## src/rtl/hazard_stall_unit.sv

```systemverilog
// hazard_stall_unit
// Pipeline control block sitting directly upstream of the EX-stage forwarding
// logic. Each cycle it decides whether every pipeline register loads, holds or
// is flushed, and whether the PC advances. It covers three cases:
//   - load-use hazards that forwarding cannot resolve,
//   - instruction-cache and data-cache miss stalls,
//   - taken-branch / jump redirects resolved in EX.
// It also tracks cache completion across overlapping misses, so that no cache
// request is re-issued or lost.
//
// Ports:
//   clk, rst                          clock, asynchronous active-low reset
//   rs1_id_IfId, rs2_id_IfId          source register ids of the ID instruction
//   uses_rs1_IfId, uses_rs2_IfId      ID instruction really reads rs1 / rs2
//   is_store_IfId                     ID instruction is a store
//   rd_id_IdEx                        destination register id of the EX instruction
//   read_mem_IdEx, write_reg_IdEx     EX instruction is a load that writes rd
//   br_taken_Ex                       taken branch / jump in EX (redirect)
//   icache_read, icache_resp          fetch request valid / fetch data valid
//   dcache_req, dcache_resp           MEM data-cache request / completion
//   pc_load .. MemWb_load             pipeline register enables
//   IfId_flush, IdEx_flush            insert a bubble on the next load
//   icache_read_en, dcache_req_en     gated request strobes to the caches
//
// Optional feature, selected by the macro HAZARD_PERF_EN:
//   Adds three saturating counters, each PERF_W bits wide:
//     perf_mem_stall_cnt   cache-miss stall cycles
//     perf_lu_stall_cnt    load-use bubbles
//     perf_flush_cnt       flushes issued
module hazard_stall_unit #(
   parameter int NUM_REGS = 32,
   parameter int PERF_W   = 32,
   localparam int RID_W   = $clog2(NUM_REGS)
) (
   input  logic             clk,
   input  logic             rst,
   input  logic [RID_W-1:0] rs1_id_IfId,
   input  logic [RID_W-1:0] rs2_id_IfId,
   input  logic             uses_rs1_IfId,
   input  logic             uses_rs2_IfId,
   input  logic             is_store_IfId,
   input  logic [RID_W-1:0] rd_id_IdEx,
   input  logic             read_mem_IdEx,
   input  logic             write_reg_IdEx,
   input  logic             br_taken_Ex,
   input  logic             icache_read,
   input  logic             icache_resp,
   input  logic             dcache_req,
   input  logic             dcache_resp,
   output logic             pc_load,
   output logic             IfId_load,
   output logic             IdEx_load,
   output logic             ExMem_load,
   output logic             MemWb_load,
   output logic             IfId_flush,
   output logic             IdEx_flush,
   output logic             icache_read_en,
   output logic             dcache_req_en
`ifdef HAZARD_PERF_EN
   ,
   output logic [PERF_W-1:0] perf_mem_stall_cnt,
   output logic [PERF_W-1:0] perf_lu_stall_cnt,
   output logic [PERF_W-1:0] perf_flush_cnt
`endif
);

   // REDIRECT behaves like MEM_WAIT, except that a flush is owed when the
   // stall is released.
   typedef enum logic [1:0] {
      RUN      = 2'd0,
      MEM_WAIT = 2'd1,
      REDIRECT = 2'd2
   } state_t;

   state_t state, next_state;
   logic   armed;
   logic   i_done, d_done, flush_pend, lu_last;
   logic   i_done_next, d_done_next, flush_pend_next, lu_last_next;
   logic   i_busy, d_busy, mem_stall, lu_hazard, redirect;

   // A cache is busy while its request is outstanding and it has not already
   // answered earlier in an overlapping miss.
   assign i_busy    = icache_read & ~icache_resp & ~i_done;
   assign d_busy    = dcache_req & ~dcache_resp & ~d_done;
   assign mem_stall = i_busy | d_busy;

   // Register 0 is hard-wired, so it never creates a dependency. The rs2 of a
   // store is excluded, because its data is forwarded into the MEM write port.
   assign lu_hazard = read_mem_IdEx & write_reg_IdEx & (rd_id_IdEx != '0) &
                      ((uses_rs1_IfId & (rs1_id_IfId == rd_id_IdEx)) |
                       (uses_rs2_IfId & (rs2_id_IfId == rd_id_IdEx) & ~is_store_IfId));

   // Either a live branch in EX, or a branch that was seen during a stall.
   assign redirect  = br_taken_Ex | flush_pend;

   // A cache that has already answered must not see its request again until
   // the whole stall is released.
   assign icache_read_en = armed & icache_read & ~i_done;
   assign dcache_req_en  = armed & dcache_req & ~d_done;

   // State, overlap flags and the pending flush. Nothing moves until the
   // first clock edge after reset is released.
   always_ff @(posedge clk or negedge rst) begin
      if (!rst) begin
         state      <= RUN;
         armed      <= 1'b0;
         i_done     <= 1'b0;
         d_done     <= 1'b0;
         flush_pend <= 1'b0;
         lu_last    <= 1'b0;
      end else begin
         armed      <= 1'b1;
         state      <= next_state;
         i_done     <= i_done_next;
         d_done     <= d_done_next;
         flush_pend <= flush_pend_next;
         lu_last    <= lu_last_next;
      end
   end

   // Next state and register controls.
   // Priority: memory stall > redirect > load-use > normal.
   // lu_last blocks a second bubble for the same load-use pair. It is held
   // across memory stalls, because EX keeps the bubble during a stall.
   always_comb begin
      next_state      = state;
      i_done_next     = i_done;
      d_done_next     = d_done;
      flush_pend_next = flush_pend;
      lu_last_next    = lu_last;
      pc_load         = 1'b0;
      IfId_load       = 1'b0;
      IdEx_load       = 1'b0;
      ExMem_load      = 1'b0;
      MemWb_load      = 1'b0;
      IfId_flush      = 1'b0;
      IdEx_flush      = 1'b0;
      if (!armed) begin
         next_state = RUN;
      end else if (mem_stall) begin
         if (br_taken_Ex) begin
            flush_pend_next = 1'b1;
         end
         next_state = redirect ? REDIRECT : MEM_WAIT;
         if (icache_read & icache_resp & d_busy) begin
            i_done_next = 1'b1;
         end
         if (dcache_req & dcache_resp & i_busy) begin
            d_done_next = 1'b1;
         end
      end else begin
         next_state      = RUN;
         i_done_next     = 1'b0;
         d_done_next     = 1'b0;
         flush_pend_next = 1'b0;
         pc_load         = 1'b1;
         IfId_load       = 1'b1;
         IdEx_load       = 1'b1;
         ExMem_load      = 1'b1;
         MemWb_load      = 1'b1;
         lu_last_next    = 1'b0;
         if (redirect) begin
            IfId_flush = 1'b1;
            IdEx_flush = 1'b1;
         end else if (lu_hazard & ~lu_last) begin
            pc_load      = 1'b0;
            IfId_load    = 1'b0;
            IdEx_flush   = 1'b1;
            lu_last_next = 1'b1;
         end
      end
   end

`ifdef HAZARD_PERF_EN
   // Saturating event counters. A load-use bubble is the only case where
   // IdEx is flushed without IfId.
   always_ff @(posedge clk or negedge rst) begin
      if (!rst) begin
         perf_mem_stall_cnt <= '0;
         perf_lu_stall_cnt  <= '0;
         perf_flush_cnt     <= '0;
      end else begin
         if (armed && mem_stall && (perf_mem_stall_cnt != '1)) begin
            perf_mem_stall_cnt <= perf_mem_stall_cnt + 1'b1;
         end
         if (IdEx_flush && !IfId_flush && (perf_lu_stall_cnt != '1)) begin
            perf_lu_stall_cnt <= perf_lu_stall_cnt + 1'b1;
         end
         if (IfId_flush && (perf_flush_cnt != '1)) begin
            perf_flush_cnt <= perf_flush_cnt + 1'b1;
         end
      end
   end
`endif

endmodule
```

## config.mk

```make
export PLATFORM = asap7
export DESIGN_NAME = hazard_stall_unit
export DESIGN_NICKNAME = d
export VERILOG_FILES = /design/src/rtl/hazard_stall_unit.sv
export SDC_FILE = /design/constraint.sdc
export NUM_CORES = 1
export LEC_CHECK = 0
export ABC_AREA = 0
export ABC_CLOCK_PERIOD_IN_PS = 159
export BUFFER_PORTS_ARGS = -buffer_cell BUFx2_ASAP7_75t_R
export CAP_MARGIN = 5
export CORE_MARGIN = 1
export CORE_UTILIZATION = 38
export CORNER = BC
export CTS_CLUSTER_SIZE = 8
export DETAILED_ROUTE_END_ITERATION = 10
export PLACE_DENSITY = 0.81
export SYNTH_ARGS = -nofsm -noshare
export SYNTH_HDL_FRONTEND = slang
export SYNTH_SLANG_ARGS = --single-unit
```

## constraint.sdc

```tcl
# times in ps, capacitances in fF
create_clock -name clk -period 159 [get_ports clk]
set_clock_uncertainty 10 [all_clocks]
set_input_delay 7.95 -clock clk [delete_from_list [all_inputs] [get_ports clk]]
set_output_delay 7.95 -clock clk [all_outputs]
set_load 3 [all_outputs]
```

-- Yosys cells after proc, flatten, opt, wreduce, memory -nomap -nowiden
Cells that the tools add are included.
- register bits: 5
- latch bits: 0
- RAM bits: 0
- memory bits (read-only): 0
- input bits: 27
- memories: 0
- add/sub/neg operators: 0
- multipliers: 0
- divide/modulo/power cells: 0
- $lt $le $gt $ge: 0
- equal/unequal tests: 5
- shift operators: 0
- muxes and demuxes: 20
- bitwise operators: 29
- reductions and logical operators: 5
- operators by type and width (kind ; count):
    1-bit two-way mux ; 20
    1-bit bitwise AND ; 19
    5-bit equality test ; 2
    2-bit AND reduction ; 4
    1-bit NOT ; 7
    5-bit nonzero test ; 1
    2-bit by 1-bit != test with 1-bit output (second input constant) ; 2
    1-bit OR ; 3
    2-bit != test (second input constant) ; 1

-- Longest topological paths before layout
Gate-level depths: netlist of the first run.
- depth in word-level cells: 10
- mapped depth: 7
- depth with buffers taken out: 5

-- Worst setup path before layout of the first run
No wires, ideal clock.
- kind: register to output
- from: register armed
- to: output port pc_load
- arrival time: 152.9 ps
- data required time: 141.0 ps
- setup slack: -11.9 ps
- cell stages (with the launch flop): 8
- path through: DFFASRHQNx1 INVx3 OA21x2 OA21x2 BUFx6f INVx2 AOI21x1 BUFx2
- longest elaborated chain between the ends: 1
- RTL lines (element ; line ; source):
    from (decl) ; 76 ; logic armed;
    from (signal assigned) ; 106 ; armed <= 1'b0;
    from (signal assigned) ; 112 ; armed <= 1'b1;
    1-bit two-way mux ; -- ;
    to (decl) ; 50 ; output logic pc_load,
Every way passes these cells.

-- Worst setup path in the final report of the first run
- from: register armed
- to: output port IdEx_flush
- longest elaborated chain between the ends: 1
- RTL lines (element ; line ; source):
    1-bit two-way mux ; 138 ; if (!armed) begin
    to (decl) ; 56 ; output logic IdEx_flush,
Every way passes these cells.

==> impl_metrics.py, run 1 <==
metrics = {
    "sta": {
        "worst_slew_pin_slew_ps": 27.0,
        "post-route-period-util": 1.16,
        "finalSetupViolations": 8,
        "fmax_mhz": 5430,
        "fin_setup_tns_ps": -138,
        "rsz0062_at_grt": "yes",
        "report.final.slew_viol_count": 0,
        "post-route-min-period_ps": 184,
        "max_slew_margin": 0.916,
        "finalHoldViolCount": 0,
        "setup_ws_ps": -25.3,
    },
    "clock_network": {
        "cts_sinks": 5,
        "clkTransAtPathRegs_ps": 9,
        "clock-root-buffer": "BUFx2",
        "insertion_delay_ps": 26,
        "cts_inserted_buffers": 3,
        "cts_tree": "done",
        "clockBufferDepth": 2,
        "htreeDepth": 1,
    },
    "grt": {
        "grtUsageTotal": 0.0581,
        "grt_first_pass_wirelength_um": 286,
        "grt_max_degree": 6,
        "grt.overflow.total": 0,
        "grt_pass1_vias": 781,
    },
    "synth": {
        "synth_top_area_share": 0.273,
        "postSynthCellCount": 54,
        "syn_avg_cell_area_um2": 0.129,
        "synthArstFlopShare": 1.00,
        "yosys-top-cells-count": "5 x DFFASRHQNx1, 5 x INVx1, 5 x OA21x2, 5 x XNOR2x2",
        "synthSimpleGateAreaFrac": 0.220,
        "synth.largest_area_cell": "DFFASRHQNx1",
        "synth_comb_area_leader": "simple AND/OR/NAND/NOR gates",
        "syn_area_um2": 6.96,
        "synth_xor_area_frac": 0.214,
        "synth_area_leaders": "DFFASRHQNx1 27%, XNOR2x2 12%, XNOR2x1 7.5%",
        "ys_seq_area_frac": 0.273,
        "synth_compound_area_frac": 0.184,
        "yosys.cell_types.count": 23,
        "ys_warn_count": 1,
        "synth-seq-cells": 5,
        "synthFlopType": "DFFASRHQNx1",
        "synth-adder-area-share": 0,
    },
    "pwr": {
        "pwr_density_cell_mw_per_mm2": 15600,
        "vdd_drop_max_mv": 5.63,
        "power_uw": 190,
        "leakagePower_uw": 0.00726,
    },
    "drt": {
        "drtAntennaViolNets": 0,
        "first_iter_violations": 4,
        "via_count": 701,
        "routedWlPerCell_um": 1.24,
        "drc": 0,
        "dr.pass1.iters": 4,
        "vias_per_cell": 5.01,
        "drt-total-wl_um": 174,
    },
    "worst_setup_path": {
        "r2r_slack_ps": -8,
        "crit_path_start": "armed$_DFF_PN0_",
        "crit_arrival_ps": 166,
        "r2r_end": "lu_last$_DFFE_PN0P_",
        "reg2reg_from": "armed$_DFF_PN0_",
        "crit_required_ps": 141,
        "crit_path_start_kind": "flop",
        "cp_max_fo": 4,
        "path_class": "flop to output port",
        "crit_end": "IdEx_flush",
        "reg2regPathDepth": 7,
        "end_kind": "output port",
    },
    "placement": {
        "dpl.cell_count": 124,
        "hpwlAfterDp_um": 150,
        "gp_congestion": 0.481,
        "portBuffers": 35,
    },
    "die": {
        "die-area_um2": 39.4,
        "pin_count": 36,
        "die_h_um": 6.28,
        "core_um2": 17.1,
        "rows": 15,
        "die_w_um": 6.28,
        "initial_core_util": 0.408,
    },
    "final_layout": {
        "nets": 138,
        "final_cells": 140,
        "syn2layout_area_growth_pct": 75.7,
        "diodes": 0,
        "drive_above_1_share": 0.682,
    },
    "run_status": {
        "status": "finished, violations left",
        "violations": "setup timing",
    },
    "run": {
        "maxCapViolCount": 0,
    },
    "min_path": {
        "hold_class": "input port to flop",
    },
}
==> routing by layer <==
layer | wire (µm) | global-route usage | vias up
M6 | 0 | 0 | 0
M2 | 47 | 0.0879 | 346
M3 | 84 | 0.110 | 47
M7 | 0 | 0 | -
M1 | - | - | 277
M5 | 30 | 0.0643 | 0
M4 | 12 | 0.0278 | 31
==> how the worst min path moves through the flow <==
stage	startpoint	endpoint	slack [ps]	cells past startpoint
floorplan	rst	armed$_DFF_PN0_	-19	0
global placement	rst	armed$_DFF_PN0_	-0.3	1
detailed placement	rst	armed$_DFF_PN0_	-0.2	1
CTS	icache_read	i_done$_DFFE_PN0P_	0.4	4
global route	icache_read	i_done$_DFFE_PN0P_	1	4
finish	icache_read	i_done$_DFFE_PN0P_	0.4	4
==> cell type report <==
| type | count | area, µm² |
|---|---|---|
| tie | 6 | 0.262 |
| sequential | 5 | 1.90 |
| clock buffer | 4 | 0.292 |
| tap | 30 | 0.875 |
| fill | 95 | 4.84 |
| inverter | 7 | 0.379 |
| timing repair buffer | 51 | 4.21 |
| multi-input combinational | 37 | 4.30 |
==> logic make-up after synthesis <==
family / count (synthesis)
buffers and inverters: 11
other: 1
DFF: 5
AOI/OAI and AO/OA: 12
and+or+nand+nor: 16
xor gates and xnor gates: 9
==> what timing repair did <==
item / 4_1_cts / 5_1_grt
setup buffers: 3 / 2
resized for setup: 10 / 2
setup endpoints to repair: 8 / 8
hold buffers: 8 / 0
hold endpoints to repair: 9 / 0
pin swaps: 1 / 0
==> layout by cell type (no fill, tap or decap), types with 2 or more instances in the layout <==
cell         netlist  final
AO21x2             2      2
AND4x1             3      3
DFFASRHQNx1        5      5
XNOR2x2            5      5
INVx1              5      5
AND3x1             3      3
TIEHIx1            1      6
BUFx3              0      9
XNOR2x1            3      3
NAND2x1            3      3
OA21x2             5      5
BUFx6f             1      5
BUFx2              3     41
AOI21x1            2      2
NOR2x1             3      3
AND2x2             2      2
==> metrics by stage <==
stage          worst slack, ps  instance area, µm²  hold WS [ps]  utilization
5_1_grt                  -30.2                12.2         0.983        0.716
3_5_place_dp             -3.29                10.6        -0.249        0.622
2_1_floorplan            -8.21                7.22         -19.0            -
3_3_place_gp            -0.615                10.6        -0.288        0.622
6_report                 -25.3                12.2         0.412        0.716
4_1_cts                  -27.1                12.0         0.396        0.703
==> report_power, final <==
group          leakage [µW]  switching [µW]  internal (µW)
clock network      0.000174            19.6           32.9
logic               0.00654            39.0           58.6
registers          0.000547            2.32           37.9
==> state kept, by name (all words and copies together) (netlist names) <==
name and cells:
flush_pend 1, armed 1, d_done 1, i_done 1, lu_last 1
==> critical path: stages, from the launching register on <==
cell and delay [ps]:
DFFASRHQNx1 47, INVx3 8, OA21x2 17, OA21x2 21, OA21x2 20, AO21x2 14, BUFx6f 12
Note: power is estimated with default switching activity, not from simulation.
==> inputs of run 2 (changes only) <==
==> constraint.sdc (replaced) <==
# times in ps, capacitances in fF
create_clock -name clk -period 159 [get_ports clk]
set_clock_uncertainty 10 [all_clocks]
set_input_delay 31.8 -clock clk [delete_from_list [all_inputs] [get_ports clk]]
set_output_delay 31.8 -clock clk [all_outputs]
set_load 3 [all_outputs]
==> run 2 against run 1 <==
Net effect:
- the flow still finishes with violations (setup timing)
- design area grew 4.1%
- sequential cell count is the same
- largest power group unchanged
- via count shrank 2.9%
- clock-buffer cell count is the same
==> impl_metrics.py, run 2 (synthesized netlist as in run 1, its figures left out) <==
metrics = {
    "die": {
        "die_w_um": 6.28,
        "pin_count": 36,
        "rows": 15,
        "die-area_um2": 39.4,
        "initial_core_util": 0.408,
        "core_um2": 17.1,
        "die_h_um": 6.28,
    },
    "drt": {
        "drt-total-wl_um": 174,
        "first_iter_violations": 12,
        "vias_per_cell": 4.83,
        "routedWlPerCell_um": 1.23,
        "dr.pass1.iters": 2,
        "route.m3.wl_um": 79,
        "wl_m2_um": 51,
        "wl_m4_um": 9,
        "drc": 0,
        "drtAntennaViolNets": 0,
        "via_count": 681,
    },
    "grt": {
        "grt_pass1_vias": 740,
        "grt.overflow.total": 0,
        "grtUsageTotal": 0.0556,
        "grt_max_degree": 6,
        "grt_first_pass_wirelength_um": 283,
    },
    "clock_network": {
        "cts_inserted_buffers": 3,
        "clkTransAtPathRegs_ps": 10,
        "clock-root-buffer": "BUFx2",
        "htreeDepth": 1,
        "cts_tree": "done",
        "insertion_delay_ps": 26,
        "clockBufferDepth": 2,
        "cts_sinks": 5,
    },
    "pwr": {
        "pwr_density_cell_mw_per_mm2": 18200,
        "leakagePower_uw": 0.00781,
        "vdd_drop_max_mv": 5.07,
    },
    "final_layout": {
        "syn2layout_area_growth_pct": 82.8,
        "fillers": 86,
        "finalInstanceArea_um2": 12.7,
        "drive_above_1_share": 0.685,
        "most-common-layout-cells": "31 x BUFx2, 17 x BUFx3, 7 x BUFx6f",
        "final_common_cell": "BUFx2",
        "diodes": 0,
        "nets": 139,
    },
    "worst_setup_path": {
        "crit_required_ps": 117,
        "path_class": "flop to output port",
        "end_kind": "output port",
        "cp_max_fo": 5,
        "crit_arrival_ps": 170,
        "crit_path_start_kind": "flop",
    },
    "placement": {
        "gp_congestion": 0.459,
        "portBuffers": 35,
        "hpwlAfterDp_um": 166,
        "dpl_cell_area_um2": 11.3,
    },
    "sta": {
        "setup_ws_ps": -52.6,
        "hold_ws_ps": 11.6,
        "post-route-period-util": 1.33,
        "report.final.slew_viol_count": 0,
        "worst_slew_pin_slew_ps": 26.8,
        "rsz0062_at_grt": "yes",
        "fmax_mhz": 4730,
        "finalHoldViolCount": 0,
        "finalSetupViolations": 9,
        "max_slew_margin": 0.916,
        "post-route-min-period_ps": 212,
    },
    "run_status": {
        "status": "finished, violations left",
        "violations": "setup timing",
    },
    "run": {
        "maxCapViolCount": 0,
    },
    "min_path": {
        "hold_class": "input port to async pin",
    },
}
run 2: cell types whose count changed in the layout (fill, tap and decap cells not counted), sizes merged:
cell  previous run  this run
BUF             55        56
run 2: through the flow:
stage,setup TNS [ps],total power (µW),cells,worst slack (ps),util
3_3_place_gp,-130,128,132,-31.7,0.663
4_1_cts,-305,226,138,-51.8,0.720
5_1_grt,-357,237,141,-55.9,0.745
2_1_floorplan,-113,92.3,59,-32.1,-
3_5_place_dp,-144,130,132,-33.6,0.663
6_report,-325,231,141,-52.6,0.745
run 2: power by group:
| part | switching, µW | internal (µW) |
|---|---|---|
| Clock | 21.2 | 67.0 |
| Sequential | 2.36 | 37.9 |
| Combinational | 40.0 | 62.9 |
run 2: path summary, 6_finish.rpt:
check / cells after the start / to / slack (ps) / start
min in group clk: 3 / d_done$_DFFE_PN0P_ / 22 / dcache_resp
worst min-delay path: 3 / flush_pend$_DFFE_PN0P_ / 12 / rst
worst max-delay path: 6 / IdEx_flush / -53 / armed$_DFF_PN0_
max in group asynchronous: 3 / armed$_DFF_PN0_ / 115 / rst
worst max register to register: 5 / lu_last$_DFFE_PN0P_ / 0.4 / armed$_DFF_PN0_
worst min register to register: 2 / lu_last$_DFFE_PN0P_ / 40 / lu_last$_DFFE_PN0P_
run 2: what timing repair did:
action | CTS | global route
setup buffers | 3 | 4
pin swaps | 2 | 0
setup endpoints to repair | 10 | 10
hold buffers | 1 | 1
resized for setup | 14 | 6
cloned | 0 | 0
endpoints found under the hold margin | 5 | 4
run 2: worst max-delay path, cell delays in order, from the launching register on:
cell and delay (ps):
DFFASRHQNx1 47, INVx3 9, OA21x2 17, OA21x2 24, OA21x2 19, AO21x2 13
BUFx6f 12
run 2: final cells by class:
cell class              count  area [µm²]  share of cell area
flip-flops and latches      5        1.90               0.149
well taps                  30       0.875              0.0688
multi-input cells          37        4.30               0.338
inverters                   7       0.379              0.0298
clock buffers               4       0.452              0.0356
tie cells                   6       0.262              0.0206
repair buffers             52        4.55               0.358
run 2: metal layers:
metal | track usage | share of wire
M7 | 0 | 0
M6 | 0 | 0
M5 | 0.0706 | 0.19
M4 | 0.00825 | 0.052
M3 | 0.110 | 0.45
M2 | 0.0876 | 0.29
==> inputs of run 3 (changes only) <==
--- a/config.mk
+++ b/config.mk
@@ -10,11 +10,12 @@
 export BUFFER_PORTS_ARGS = -buffer_cell BUFx2_ASAP7_75t_R
 export CAP_MARGIN = 5
 export CORE_MARGIN = 1
-export CORE_UTILIZATION = 38
+export CORE_UTILIZATION = 40
 export CORNER = BC
+export CTS_BUF_LIST = BUFx2_ASAP7_75t_R
 export CTS_CLUSTER_SIZE = 8
 export DETAILED_ROUTE_END_ITERATION = 10
-export PLACE_DENSITY = 0.81
+export PLACE_DENSITY = 0.85
 export SYNTH_ARGS = -nofsm -noshare
 export SYNTH_HDL_FRONTEND = slang
 export SYNTH_SLANG_ARGS = --single-unit
==> run 3 against run 2 <==
Net effect:
- the run still ends with setup timing unresolved
- die area fell by 3.4%
- sequential cell count did not move
- register-to-register slack got worse by 8 ps
- wire length fell by 4.6%
- sequential power barely moved
- critical path depth did not move
- combinational power barely moved
- sequential share of layout area rose by 0.57 points
- first-iteration DRC count fell by 58%
- utilization fell by 0.85 points
- largest cell class is now multi-input combinational cells
==> impl_metrics.py, run 3 (synthesized netlist as in run 1, its figures left out) <==
metrics = {
    "final_layout": {
        "drive_above_1_share": 0.676,
        "syn2layout_area_growth_pct": 76.1,
        "most-common-layout-cells": "31 x BUFx2, 16 x BUFx3, 6 x TIEHIx1, 6 x BUFx6f",
        "final_common_cell": "BUFx2",
        "diodes": 0,
        "fillers": 96,
        "final_util": 0.737,
        "nets": 136,
    },
    "clock_network": {
        "cts_sinks": 5,
        "insertion_delay_ps": 26,
        "clkTransAtPathRegs_ps": 9,
        "htreeDepth": 1,
        "clockBufferDepth": 2,
        "clock-root-buffer": "BUFx2",
        "cts_inserted_buffers": 3,
        "cts_tree": "done",
    },
    "sta": {
        "rsz0062_at_grt": "yes",
        "post-route-min-period_ps": 207,
        "max_slew_margin": 0.916,
        "worst_slew_pin_slew_ps": 26.9,
        "post-route-period-util": 1.30,
        "setup_ws_ps": -48.1,
        "fmax_mhz": 4830,
        "finalSetupViolations": 10,
        "finalHoldViolCount": 0,
        "report.final.slew_viol_count": 0,
        "hold_ws_ps": 1.87,
    },
    "die": {
        "die_w_um": 6.17,
        "die-area_um2": 38.1,
        "pin_count": 36,
        "die_h_um": 6.17,
        "rows": 15,
        "core_um2": 16.6,
        "initial_core_util": 0.418,
    },
    "pwr": {
        "pwr_density_cell_mw_per_mm2": 15600,
        "vdd_drop_max_mv": 3.68,
        "leakagePower_uw": 0.00738,
        "power_uw": 191,
    },
    "grt": {
        "grt_max_degree": 6,
        "grtUsageTotal": 0.0589,
        "grt_pass1_vias": 764,
        "grt.overflow.total": 0,
        "grt_first_pass_wirelength_um": 275,
    },
    "drt": {
        "top_layer_used": "M5",
        "dr.pass1.iters": 2,
        "routedWlPerCell_um": 1.20,
        "first_iter_violations": 5,
        "drtAntennaViolNets": 0,
        "via_count": 671,
        "wl_m2_um": 44,
        "drc": 0,
        "vias_per_cell": 4.86,
        "drt-total-wl_um": 166,
        "wl_m4_um": 12,
        "route.m3.wl_um": 78,
    },
    "min_path": {
        "hold_class": "input port to async pin",
    },
    "worst_setup_path": {
        "crit_arrival_ps": 165,
        "crit_required_ps": 117,
        "path_class": "flop to output port",
        "crit_path_start_kind": "flop",
        "end_kind": "output port",
        "cp_max_fo": 4,
    },
    "placement": {
        "gp_congestion": 0.465,
        "portBuffers": 35,
        "hpwlAfterDp_um": 160,
    },
    "run": {
        "maxCapViolCount": 0,
    },
    "run_status": {
        "status": "finished, violations left",
        "violations": "setup timing",
    },
}
[run 3: cell count changes in the layout (fill, tap and decap cells not counted), sizes merged]
cell / before / now
BUF: 56 / 53
[run 3: repair_timing]
action | 4_1_cts | 5_1_grt
pin swaps | 2 | 1
cloned | 0 | 0
hold endpoints to repair | 5 | 0
setup endpoints to repair | 10 | 12
setup buffers | 2 | 3
gates resized for setup | 13 | 4
hold buffers | 1 | 0
[run 3: where the power goes]
group | internal, µW | switching (µW)
clock network | 32.9 | 18.4
logic | 60.6 | 39.2
registers | 38.0 | 2.29
[run 3: critical path, cell delays in order (launching register included)]
cell and delay [ps]:
DFFASRHQNx1 47, INVx3 8, OA21x2 17, OA21x2 21, OA21x2 19, AO21x2 14, BUFx6f 12
[run 3: final timing paths]
check | startpoint | endpoint | slack (ps) | cells after the start
min reg2reg | i_done$_DFFE_PN0P_ | i_done$_DFFE_PN0P_ | 40 | 2
min | rst | armed$_DFF_PN0_ | 2 | 2
min in group clk | dcache_resp | d_done$_DFFE_PN0P_ | 23 | 3
max | armed$_DFF_PN0_ | IdEx_flush | -48 | 6
max in group asynchronous | rst | lu_last$_DFFE_PN0P_ | 126 | 2
max reg2reg | armed$_DFF_PN0_ | lu_last$_DFFE_PN0P_ | -8 | 7
[run 3: layout make-up]
cell class,instances,area (µm²),area share
multi-input combinational,37,4.30,0.351
timing repair buffer,49,4.24,0.346
sequential,5,1.90,0.155
tap,30,0.875,0.0714
inverter,7,0.379,0.0310
clock buffer,4,0.292,0.0238
tie,6,0.262,0.0214
[run 3: through the flow]
step                cell area (µm²)  worst slack, ps  TNS, ps  std cells
floorplan                      7.22            -32.1     -113         59
global placement               11.4            -31.7     -126        132
detailed placement             11.4            -33.3     -136        132
CTS                            12.0            -48.5     -300        137
global route                   12.2            -53.6     -352        138
finish                         12.2            -48.1     -303        138
[run 3: routing by layer]
layer / vias to the layer above / global-route usage
M2: 324 / 0.0917
M6: 0 / 0
M7: - / 0
M1: 272 / -
M4: 31 / 0.0164
M5: 0 / 0.0696
M3: 44 / 0.116
